--- src/rtl/count_frame_tx.sv ---
// count_frame_tx: snapshots {mod,count} on a start request and shifts it out
// as a framed serial word: start 0, count LSB first, mod, even parity, stop 1.
// Each bit is held DIV clock cycles. Rejected starts while busy are counted.
module count_frame_tx #(
  parameter int unsigned WIDTH = 4,
  parameter int unsigned DIV   = 1
) (
  input  logic             clk,
  input  logic             rst,
  input  logic [WIDTH-1:0] count,
  input  logic             mod,
  input  logic             start,
  output logic             sdata,
  output logic             busy,
  output logic             done,
  output logic [7:0]       drop_cnt
);

  localparam int unsigned IDXW = $clog2(WIDTH + 1);
  localparam logic [IDXW-1:0] LAST_IDX = IDXW'(WIDTH);
  localparam logic [7:0] DIV_M1 = 8'(DIV - 1);

  typedef enum logic [2:0] {
    IDLE,
    START,
    DATA,
    PARITY,
    STOP
  } state_e;

  state_e          state_q, state_d;
  logic            sdata_q, sdata_d;
  logic            busy_q, busy_d;
  logic            done_q, done_d;
  logic [7:0]      drop_q, drop_d;
  logic [7:0]      div_q, div_d;
  logic [IDXW-1:0] idx_q, idx_d;
  logic [WIDTH:0]  snap_q, snap_d;
  logic            bit_end;

  assign bit_end = (div_q == '0);

  // Next-state, next-output, divider, bit index and drop counter.
  always_comb begin
    state_d = state_q;
    sdata_d = sdata_q;
    busy_d  = busy_q;
    done_d  = 1'b0;
    drop_d  = drop_q;
    div_d   = div_q;
    idx_d   = idx_q;
    snap_d  = snap_q;

    // The divider counts down within a bit; the boundary cases below reload it.
    if (state_q != IDLE && !bit_end) begin
      div_d = div_q - 8'd1;
    end

    // Every request seen outside IDLE is rejected, including in the final STOP cycle.
    if (state_q != IDLE && start && drop_q != 8'hFF) begin
      drop_d = drop_q + 8'd1;
    end

    case (state_q)
      IDLE: begin
        sdata_d = 1'b1;
        busy_d  = 1'b0;
        if (start) begin
          snap_d  = {mod, count};
          state_d = START;
          sdata_d = 1'b0;
          busy_d  = 1'b1;
          div_d   = DIV_M1;
        end
      end
      START: begin
        if (bit_end) begin
          state_d = DATA;
          idx_d   = '0;
          sdata_d = snap_q[0];
          div_d   = DIV_M1;
        end
      end
      DATA: begin
        if (bit_end) begin
          div_d = DIV_M1;
          if (idx_q == LAST_IDX) begin
            state_d = PARITY;
            sdata_d = ^snap_q;
          end else begin
            idx_d   = idx_q + IDXW'(1);
            sdata_d = snap_q[idx_q + IDXW'(1)];
          end
        end
      end
      PARITY: begin
        if (bit_end) begin
          state_d = STOP;
          sdata_d = 1'b1;
          div_d   = DIV_M1;
        end
      end
      STOP: begin
        if (bit_end) begin
          state_d = IDLE;
          sdata_d = 1'b1;
          busy_d  = 1'b0;
          done_d  = 1'b1;
        end
      end
      default: begin
        state_d = IDLE;
        sdata_d = 1'b1;
        busy_d  = 1'b0;
      end
    endcase
  end

  // State and registered outputs with synchronous active-low reset.
  always_ff @(posedge clk) begin
    if (!rst) begin
      state_q <= IDLE;
      sdata_q <= 1'b1;
      busy_q  <= 1'b0;
      done_q  <= 1'b0;
      drop_q  <= '0;
      div_q   <= '0;
      idx_q   <= '0;
      snap_q  <= '0;
    end else begin
      state_q <= state_d;
      sdata_q <= sdata_d;
      busy_q  <= busy_d;
      done_q  <= done_d;
      drop_q  <= drop_d;
      div_q   <= div_d;
      idx_q   <= idx_d;
      snap_q  <= snap_d;
    end
  end

  assign sdata    = sdata_q;
  assign busy     = busy_q;
  assign done     = done_q;
  assign drop_cnt = drop_q;

endmodule

--- config.mk ---
export PLATFORM = asap7
export DESIGN_NAME = count_frame_tx
export DESIGN_NICKNAME = d
export VERILOG_FILES = /design/src/rtl/count_frame_tx.sv
export SDC_FILE = /design/constraint.sdc
export NUM_CORES = 1
export LEC_CHECK = 0
export BUFFER_PORTS_ARGS = -buffer_cell BUFx2_ASAP7_75t_R
export CAP_MARGIN = 20
export CORE_MARGIN = 2
export CORE_UTILIZATION = 58
export CORNER = TC
export CTS_BUF_LIST = BUFx16f_ASAP7_75t_R
export CTS_CLUSTER_SIZE = 24
export DETAILED_ROUTE_END_ITERATION = 8
export HOLD_SLACK_MARGIN = 12.0
export PLACE_DENSITY = 0.91
export SKIP_LAST_GASP = 1
export SLEW_MARGIN = 5
export SYNTH_ARGS = -nofsm -noshare
export SYNTH_HDL_FRONTEND = slang
export SYNTH_SLANG_ARGS = --single-unit
--- constraint.sdc ---
# times in ps, capacitances in fF
create_clock -name clk -period 290 [get_ports clk]
set_input_delay 14.5 -clock clk [delete_from_list [all_inputs] [get_ports clk]]
set_output_delay 14.5 -clock clk [all_outputs]
set_load 0.5 [all_outputs]
### Word level (Yosys, flattened, before mapping)

Index checks and enable logic that the tools add are counted.

| word-level totals | value |
|---|---|
| register bits after elaboration | 30 |
| input port bits | 8 |
| output and inout bits | 11 |

| operators by class | value |
|---|---|
| order comparisons | 1 |
| bitwise gates (word level) | 1 |
| add/sub/neg operators | 3 |
| mux-type cells | 26 |
| reductions and logical operators | 17 |
| equal/unequal tests | 14 |

Operators with widths:

| operator | count |
|---|---|
| $mux W3 | 8 |
| $mux W8 | 3 |
| $pmux W8 S2 | 1 |
| $pmux W3 S5 | 1 |
| $ne A2 B2 Y1 const B | 7 |
| $mux W1 | 9 |
| $add A8 B1 Y8 const B | 1 |
| $logic_not A8 Y1 | 1 |
| $ne A8 B8 Y1 const B | 1 |
| $sub A8 B1 Y8 const B | 1 |
| $eq A3 B2 Y1 const B | 2 |
| $eq A3 B3 Y1 const B | 2 |
| $pmux W3 S2 | 1 |
| $reduce_and A2 Y1 | 3 |
| $reduce_and A6 Y1 | 1 |
| $reduce_xor A5 Y1 | 1 |
| $lt A3 B4 Y1 const B | 1 |
| $pmux W1 S4 | 1 |
| $reduce_and A4 Y1 | 1 |
| $add A3 B1 Y3 const B | 1 |
| $bmux W1 S3 | 1 |
| $eq A3 B1 Y1 const B | 1 |
| $logic_and A1 B1 Y1 | 3 |
| $logic_not A3 Y1 | 1 |
| other kinds (9) | 9 |

### Longest topological paths before layout

Gate-level depths: netlist of the first run.

| depth | value |
|---|---|
| depth in word-level cells | 6 |
| gate-level depth with buffers | 6 |
| mapped depth without buffers | 5 |

### Worst setup path before layout of the first run

OpenSTA, ideal clock, no wires.

| path | value |
|---|---|
| kind | flip-flop to flip-flop |
| start point | register drop_q[5] (netlist: drop_cnt[5]) |
| end point | register drop_q[6] (netlist: drop_cnt[6]) |
| stages on the path, launching flop included | 6 |
| clock period less this slack | 240.6 ps |
| buffers on the path | 0 |
| slack | 49.4 ps |
| arrival time | 220.4 ps |
| data required time | 269.8 ps |
| library setup time | 20.2 ps |
| path through | DFFHQNx1 > OR3x1 > OR4x1 > NAND2x2 > OR4x1 > AND3x2 |

| between the ends | value |
|---|---|
| word-level cells in the longest chain between the ends | 2 |
| elaborated cells between the ends (all ways) | 3 |

Ends and longest elaborated chain:

| what | RTL line | source |
|---|---|---|
| start, declared | 35 | `logic [7:0] drop_q, drop_d;` |
| start signal, assigned | 135 | `drop_q <= drop_d;` |
| parallel branches: the longest is 2 deep, another holds $add A8 B1 Y8 | -- |  |

Parallel ways; which one is timed is not known.
A chain may end at the register's enable or synchronous reset.

### Worst setup path after layout of the first run

| path | value |
|---|---|
| start point | register state_q[1] |
| end point | register drop_q[6] (netlist: drop_cnt[6]) |

| between the ends | value |
|---|---|
| word-level cells in the longest chain between the ends | 3 |

Ends and longest elaborated chain:

| what | RTL line | source |
|---|---|---|
| start, declared | 31 | `state_e state_q, state_d;` |
| start signal, assigned | 131 | `state_q <= state_d;` |
| $reduce_bool A3 Y1 | 60 | `if (state_q != IDLE && start && drop_q != 8'hFF) begin` |
| $logic_and A1 B1 Y1 (2 in series) | 60 |  |

No other way between the ends.

==> flow_summary.yaml, run 1 <==
status:
  outcome: "finished clean"
clock_network:
  cts_sinks: 30
  cts.path.max_buffers: 2
  htreeDepth: 2
  cts_tree: "built"
  clk_pin_slew_ps: 10
  clock-root-buffer: "BUFx16f"
  insertion_delay_ps: 39
  cts_buffers: 5
die:
  die_y_um: 10.4
  dieArea_um2: 108
  ios: 19
  num_rows: 23
  floorplan.initialDensity_pct: 60.5
  die_w_um: 10.4
  core_area_um2: 39.2
timing:
  slew_headroom_pct: 70.3
  max_freq_ghz: 3.86
  setup_viol: 0
  skew_ps: 2.19
  finalSetupTns_ps: 0
  min_period_over_period_pct: 89.3
  tightest_slew_ps: 95.0
  rsz0062_at_grt: "no"
  hold_violations: 0
  period_minus_slack_ps: 259
  slew_viol_final: 0
  fin_ws_ps: 31.2
placed_design:
  post_dp_cell_area_um2: 26.2
  pre_cts_slack_ps: 29.0
  dp_hpwl_um: 319
  gp_congestion: 0.514
  numPortBuffers: 18
cells_and_area:
  layout_common_cells: "DFFHQNx1, INVx1, BUFx2"
  fin_area_um2: 28.6
  drive_gt1_share_pct: 43.4
  area_growth_pct: 20.5
  diodes: 0
  nets: 219
  fill_cells: 171
  final_common_cell: "DFFHQNx1"
routing:
  drt-pass1-iter-count: 3
  drt_iter0_drc: 28
  drt_wl_total_um: 437
  via_per_inst: 6.50
  ant_nets: 0
  wl_m4_um: 31
  vias: 1678
  wl_m2_um: 155
  route.m3.wl_um: 229
  routedWlPerCell_um: 1.69
  route.detailed.drc: 0
logic_synthesis:
  syn-instance-count: 183
  synth_seq_cells: 30
  synth-compound-area-share_pct: 19.2
  synth_comb_area_leader: "simple AND/OR/NAND/NOR gates"
  yosys_most_used_dff: "DFFHQNx1"
  ys_types: 32
  synthAdderAreaFrac_pct: 0
  synth_nets: 191
  syn_avg_cell_area_um2: 0.130
  async_flop_share_pct: 0
  netlist_area_um2: 23.7
  yosysWarnings: 1
  synth_xor_xnor_area_share_pct: 7.56
  yosysSeqAreaShare_pct: 36.9
  yosys.area_share.simple_pct: 28.1
global_routing:
  grt_util_all_layers_pct: 5.14
  grt_overflow: 0
  grt_pass1_vias: 1673
  grt_max_degree: 22
  grt_pass1_wl_um: 741
setup_path:
  crit_arrival_ps: 284
  startpoint_type: "flip-flop"
  critPathSlowestCell: "DFFHQNx1"
  crit_type: "reg -> reg"
  critPathMaxFanout: 10
  r2r_slack_ps: 31
  worst_ep_required_time_ps: 315
  r2r-end: "drop_cnt[6]"
  critPathCaptureType: "flip-flop"
  reg2reg_depth: 5
  slowest_delay_ps: 85
  r2r-start: "state_q[1]"
  path_cells: "NAND3x2 > AND4x2 > AND3x4 > AO21x1 > AND3x2"
pwr:
  power_density_mw_per_mm2: 20500
  worst_ir_drop_vdd_uv: 8240
  p_leak_uw: 0.0282
min_path:
  hp-start: "start"
  worstHoldPathType: "in -> reg"
  holdPathStages: 3
  hold_path_end: "busy"
run:
  drv_cap: 0
## power by group
part / internal, uW / leakage (uW) / switching [uW]
Combinational: 110 / 0.0184 / 92.4
Clock: 144 / 0.00317 / 57.1
Sequential: 158 / 0.00663 / 24.5
## worst max-delay path: cells and delay by family, from the launching register on
family | cells | cell delay (ps)
DFF | 1 | 85
and+or+nand+nor | 4 | 139
AOI/OAI and AO/OA | 1 | 20
## cells in the mapped netlist (2+ instances only)
cell       n  area [um^2]
OR3x1      4        0.350
XNOR2x2    8         1.28
AND4x1     4        0.408
AND5x1     2        0.233
AOI21x1    7        0.816
XNOR2x1    2        0.350
BUFx2      6        0.437
OR2x2      3        0.262
AO221x1    3        0.437
INVx1     24         1.05
NOR2x1     7        0.612
AND4x2     4        0.467
BUFx6f     2        0.292
OA21x2    11         1.12
BUFx3      2        0.175
NAND2x1   11        0.962
OR4x1      4        0.408
AND2x2    11        0.962
OAI21x1    2        0.233
AO21x1     7        0.612
OA211x2    9         1.05
DFFHQNx1  30         8.75
AND3x1    11        0.962
## flip-flops by register name (all words and copies together), names as in the netlist
register / count
busy: 1
div_q: 8
done: 1
drop_cnt: 8
idx_q: 3
sdata: 1
snap_q: 5
state_q: 3
## area by class of cell
class	instances	area (um^2)	share of cell area (%)
tap	46	1.34	4.69
timing repair buffer	31	2.38	8.31
multi-input combinational	119	13.0	45.6
sequential	30	8.75	30.6
inverter	24	1.05	3.67
clock buffer	6	1.92	6.73
clock inverter	2	0.117	0.408
## cell families (layout without fill, tap and decap cells)
| logic type | count (synthesis) | count (layout) |
|---|---|---|
| simple gates | 67 | 67 |
| buf+inv | 34 | 63 |
| compound gates | 41 | 41 |
| flops | 30 | 30 |
| xor+xnor | 11 | 11 |
## timing repair
| action | in CTS | in global routing |
|---|---|---|
| hold buffers | 5 | 0 |
| setup buffers | 0 | 0 |
| hold endpoints to repair | 5 | 0 |
| gates resized for setup | 0 | 0 |
## worst max-delay path by stage
stage | end | cells after the start | slack [ps] | from
2_1_floorplan | drop_cnt[6] | 5 | 49 | drop_cnt[5]
3_3_place_gp | drop_cnt[6] | 5 | 33 | state_q[1]
3_5_place_dp | drop_cnt[6] | 5 | 29 | state_q[1]
4_1_cts | drop_cnt[6] | 5 | 32 | state_q[1]
5_1_grt | div_q[3] | 5 | 23 | state_q[1]
6_report | drop_cnt[6] | 5 | 31 | state_q[1]
## stage by stage
stage          std cells  util [%]  hold WS [ps]  power [uW]
6_report             258      72.9          24.5         586
5_1_grt              258      72.9          25.3         602
4_1_cts              258      72.9          22.3         587
3_5_place_dp         245      66.7          50.6         383
3_3_place_gp         245      66.7          50.2         378
2_1_floorplan        183         -          33.9         354
## layer usage
metal | vias up | GRT usage [%] | part of all wire [%]
M4 | 20 | 1.61 | 7.1
M3 | 85 | 11.1 | 52
M6 | 0 | 0 | 0
M7 | - | 0 | 0
M2 | 897 | 10.0 | 35
M1 | 676 | - | -
M5 | 0 | 2.04 | 4.8
(Power assumes the default switching activity.)
==> run 2, diff against run 1 <==
- BUFFER_PORTS_ARGS: -buffer_cell BUFx2_ASAP7_75t_R -> -buffer_cell BUFx4_ASAP7_75t_R
- MAX_ROUTING_LAYER: unset -> M5
==> flow_summary.yaml, run 2 (synthesis results as in run 1) <==
min_path:
  worstHoldPathType: "in -> reg"
  hp-start: "mod"
pwr:
  pwr-share-seq_pct: 31.1
  netSwitchingPower_uw: 171
  worst_ir_drop_vdd_uv: 7750
  p_leak_uw: 0.0290
  p_int_uw: 415
  swShare_pct: 29.2
  p_clk_share_pct: 34.4
  finalPower_uw: 586
  power_density_mw_per_mm2: 20500
  share_comb_of_total_power_pct: 34.5
setup_path:
  path_cells: "AND3x1 > AOI21x1 > AND4x1 > XNOR2x2 > AND2x2"
  r2r-start: "state_q[1]"
  startpoint_type: "flip-flop"
  slowest_delay_ps: 86
  crit_type: "reg -> reg"
  critPathSlowestCell: "DFFHQNx1"
  critPathMaxFanout: 10
  crit_arrival_ps: 295
  worst_ep_required_time_ps: 325
  crit_start: "state_q[1]"
  critPathCaptureType: "flip-flop"
die:
  die_y_um: 10.4
  num_rows: 23
  die_w_um: 10.4
  dieArea_um2: 108
  ios: 19
  core_area_um2: 39.2
  floorplan.initialDensity_pct: 60.5
routing:
  route.detailed.drc: 0
  via_per_inst: 6.63
  drt-pass1-iter-count: 3
  vias: 1672
  drt_wl_total_um: 437
  ant_nets: 0
  routedWlPerCell_um: 1.73
  drt_iter0_drc: 34
placed_design:
  dp_hpwl_um: 328
  gp_congestion: 0.533
  placedCellCount: 244
  numPortBuffers: 18
run:
  drv_cap: 0
cells_and_area:
  final_common_cell: "DFFHQNx1"
  area_growth_pct: 20.8
  nets: 213
  final_util_pct: 73.1
  final_cells: 252
  drive_gt1_share_pct: 41.7
  layout_common_cells: "DFFHQNx1, INVx1, BUFx4"
  diodes: 0
clock_network:
  cts_tree: "built"
  cts_resized: 0
  cts.path.max_buffers: 2
  insertion_delay_ps: 40
  cts-hold-fix-buffers: 0
  cts_setup_buffers: 0
  cts_buffers: 5
  clk_pin_slew_ps: 10
  htreeDepth: 2
  clock-root-buffer: "BUFx16f"
  cts_sinks: 30
timing:
  hold_violations: 0
  finalSetupTns_ps: 0
  period_minus_slack_ps: 260
  min_period_over_period_pct: 89.8
  slew_headroom_pct: 70.0
  max_freq_ghz: 3.84
  setup_viol: 0
  tightest_slew_ps: 95.9
  rsz0062_at_grt: "no"
  skew_ps: 2.22
  slew_viol_final: 0
  whs_ps: 15.7
global_routing:
  grt_util_all_layers_pct: 6.68
  grt_max_degree: 22
  grt_pass1_vias: 1537
  grt_overflow: 0
  grt_pass1_wl_um: 724
status:
  outcome: "finished clean"
## run 2: path summary, 6_finish.rpt
kind                 end  slack [ps]  cells after the start
max             div_q[3]          30                      5
min            snap_q[4]          16                      2
max reg2reg     div_q[3]          30                      5
min reg2reg  drop_cnt[7]          58                      1
## run 2: area by class of cell
| class | count | area, um^2 |
|---|---|---|
| inverter | 24 | 1.05 |
| fill | 176 | 10.6 |
| clock inverter | 2 | 0.117 |
| timing repair buffer | 25 | 2.45 |
| sequential | 30 | 8.75 |
| multi-input combinational | 119 | 13.0 |
| tap | 46 | 1.34 |
| clock buffer | 6 | 1.92 |
## run 2: layer usage
metal	GRT usage, %	routed length, um
M3	10.9	238
M6	-	0
M5	1.77	15
M4	2.02	29
M7	-	0
M2	10.1	154
## run 2: power groups by stage
| stage | Clock [uW] | Combinational [uW] | Sequential [uW] |
|---|---|---|---|
| global placement | 0 | 197 | 184 |
| detailed placement | 0 | 201 | 185 |
| finish | 202 | 202 | 182 |
| floorplan | 0 | 179 | 175 |
| global route | 208 | 211 | 184 |
| CTS | 203 | 203 | 182 |
## run 2: metrics by stage
step	area (um^2)	worst slack, ps
6_report	28.7	29.7
5_1_grt	28.7	22.3
3_3_place_gp	26.6	32.9
4_1_cts	28.7	30.1
2_1_floorplan	23.7	49.4
3_5_place_dp	26.6	29.5
## run 2: worst max-delay path: cells and delay by family, from the launching register on
kind	cells	cell delay, ps
AO/OA/AOI/OAI	1	24
flip-flops	1	86
XOR/XNOR	1	39
AND/OR/NAND/NOR	3	106
==> run 3, diff against run 2 <==
- BUFFER_PORTS_ARGS: -buffer_cell BUFx4_ASAP7_75t_R -> -buffer_cell BUFx2_ASAP7_75t_R
- CORE_MARGIN: 2 -> 1
==> flow_summary.yaml, run 3 (synthesis results as in run 1) <==
status:
  outcome: "finished clean"
clock_network:
  cts_setup_buffers: 0
  insertion_delay_ps: 39
  cts-hold-fix-buffers: 5
  cts_sinks: 30
  htreeDepth: 2
  cts_tree: "built"
  cts_resized: 0
  cts_buffers: 5
  clk_pin_slew_ps: 9
  clock-root-buffer: "BUFx16f"
  cts.path.max_buffers: 2
timing:
  period_minus_slack_ps: 260
  hold_violations: 0
  slew_viol_final: 0
  rsz0062_at_grt: "no"
  max_freq_ghz: 3.85
  fin_ws_ps: 29.9
  slew_headroom_pct: 70.0
  tightest_slew_ps: 95.9
  skew_ps: 2.01
  min_period_over_period_pct: 89.7
  setup_viol: 0
  finalSetupTns_ps: 0
cells_and_area:
  final_cells: 258
  layout_common_cells: "DFFHQNx1, INVx1, BUFx2"
  multi_input_area_um2: 13.0
  fill_cells: 169
  final_util_pct: 72.2
  area_growth_pct: 19.3
  nets: 219
  final_common_cell: "DFFHQNx1"
  ff_latch_area_um2: 8.75
  diodes: 0
  drive_gt1_share_pct: 42.5
setup_path:
  r2r_slack_ps: 30
  worst_ep_required_time_ps: 325
  worst_path_dominant_cell_family: "simple AND/OR/NAND/NOR gates"
  critPathSlowestCell: "DFFHQNx1"
  startpoint_type: "flip-flop"
  slowest_delay_ps: 85
  critPathMaxFanout: 10
  r2r-start: "state_q[1]"
  path_buf_inv: 0
  path_cells: "AND3x1 > AOI21x1 > AND4x1 > XNOR2x2 > AND2x2"
  r2r-end: "div_q[3]"
  critPathCaptureType: "flip-flop"
  reg2reg_depth: 5
  crit_arrival_ps: 295
  crit_type: "reg -> reg"
pwr:
  finalPower_uw: 557
  power_density_mw_per_mm2: 19700
  p_leak_uw: 0.0277
  worst_ir_drop_vdd_uv: 7180
die:
  ios: 19
  dieArea_um2: 70.5
  die_w_um: 8.40
  floorplan.initialDensity_pct: 60.5
  num_rows: 23
  die_y_um: 8.40
  core_area_um2: 39.2
global_routing:
  grt_overflow: 0
  grt_pass1_wl_um: 674
  grt_max_degree: 22
  grt_util_all_layers_pct: 10.1
  grt_pass1_vias: 1573
placed_design:
  placedCellCount: 245
  numPortBuffers: 18
  gp_congestion: 0.563
  pre_cts_slack_ps: 29.1
  dp_hpwl_um: 289
min_path:
  worstHoldPathType: "in -> reg"
  holdPathStages: 2
  hold_path_end: "div_q[7]"
  hp-start: "rst"
routing:
  route.detailed.drc: 0
  routedWlPerCell_um: 1.53
  drt_iter0_drc: 32
  via_per_inst: 6.18
  ant_nets: 0
  drt-pass1-iter-count: 4
  drt_wl_total_um: 395
  vias: 1595
run:
  drv_cap: 0
==> run 3: metal layers <==
metal | wire length [um] | GRT usage (%)
M2 | 144 | 15.2
M3 | 205 | 16.2
M4 | 31 | 3.66
M5 | 13 | 2.46
M6 | 0 | -
M7 | 0 | -
==> run 3: power by group <==
part	switching, uW	internal [uW]
combinational	87.5	109
clock	54.7	121
sequential	25.8	158
==> run 3: cell type report <==
type | instances | share of cell area [%]
clock inverter | 3 | 0.566
multi-input combinational | 119 | 46.0
tap | 46 | 4.74
inverter | 24 | 3.71
timing repair buffer | 31 | 8.39
sequential | 30 | 30.9
clock buffer | 5 | 5.66
==> run 3: worst max path at each step <==
stage / slack (ps) / cells past startpoint / endpoint / startpoint
after floorplan: 49 / 5 / drop_cnt[6] / drop_cnt[5]
after global routing: 25 / 5 / div_q[3] / state_q[1]
after CTS: 31 / 5 / div_q[3] / state_q[1]
final: 30 / 5 / div_q[3] / state_q[1]
after global placement: 33 / 5 / drop_cnt[6] / state_q[1]
after detailed placement: 29 / 5 / drop_cnt[6] / state_q[1]
==> run 3: through the flow <==
stage / hold slack [ps] / area, um^2
finish: 24.3 / 28.3
floorplan: 33.9 / 23.7
global placement: 50.2 / 26.2
detailed placement: 50.4 / 26.2
global route: 24.7 / 28.3
CTS: 23.3 / 28.3
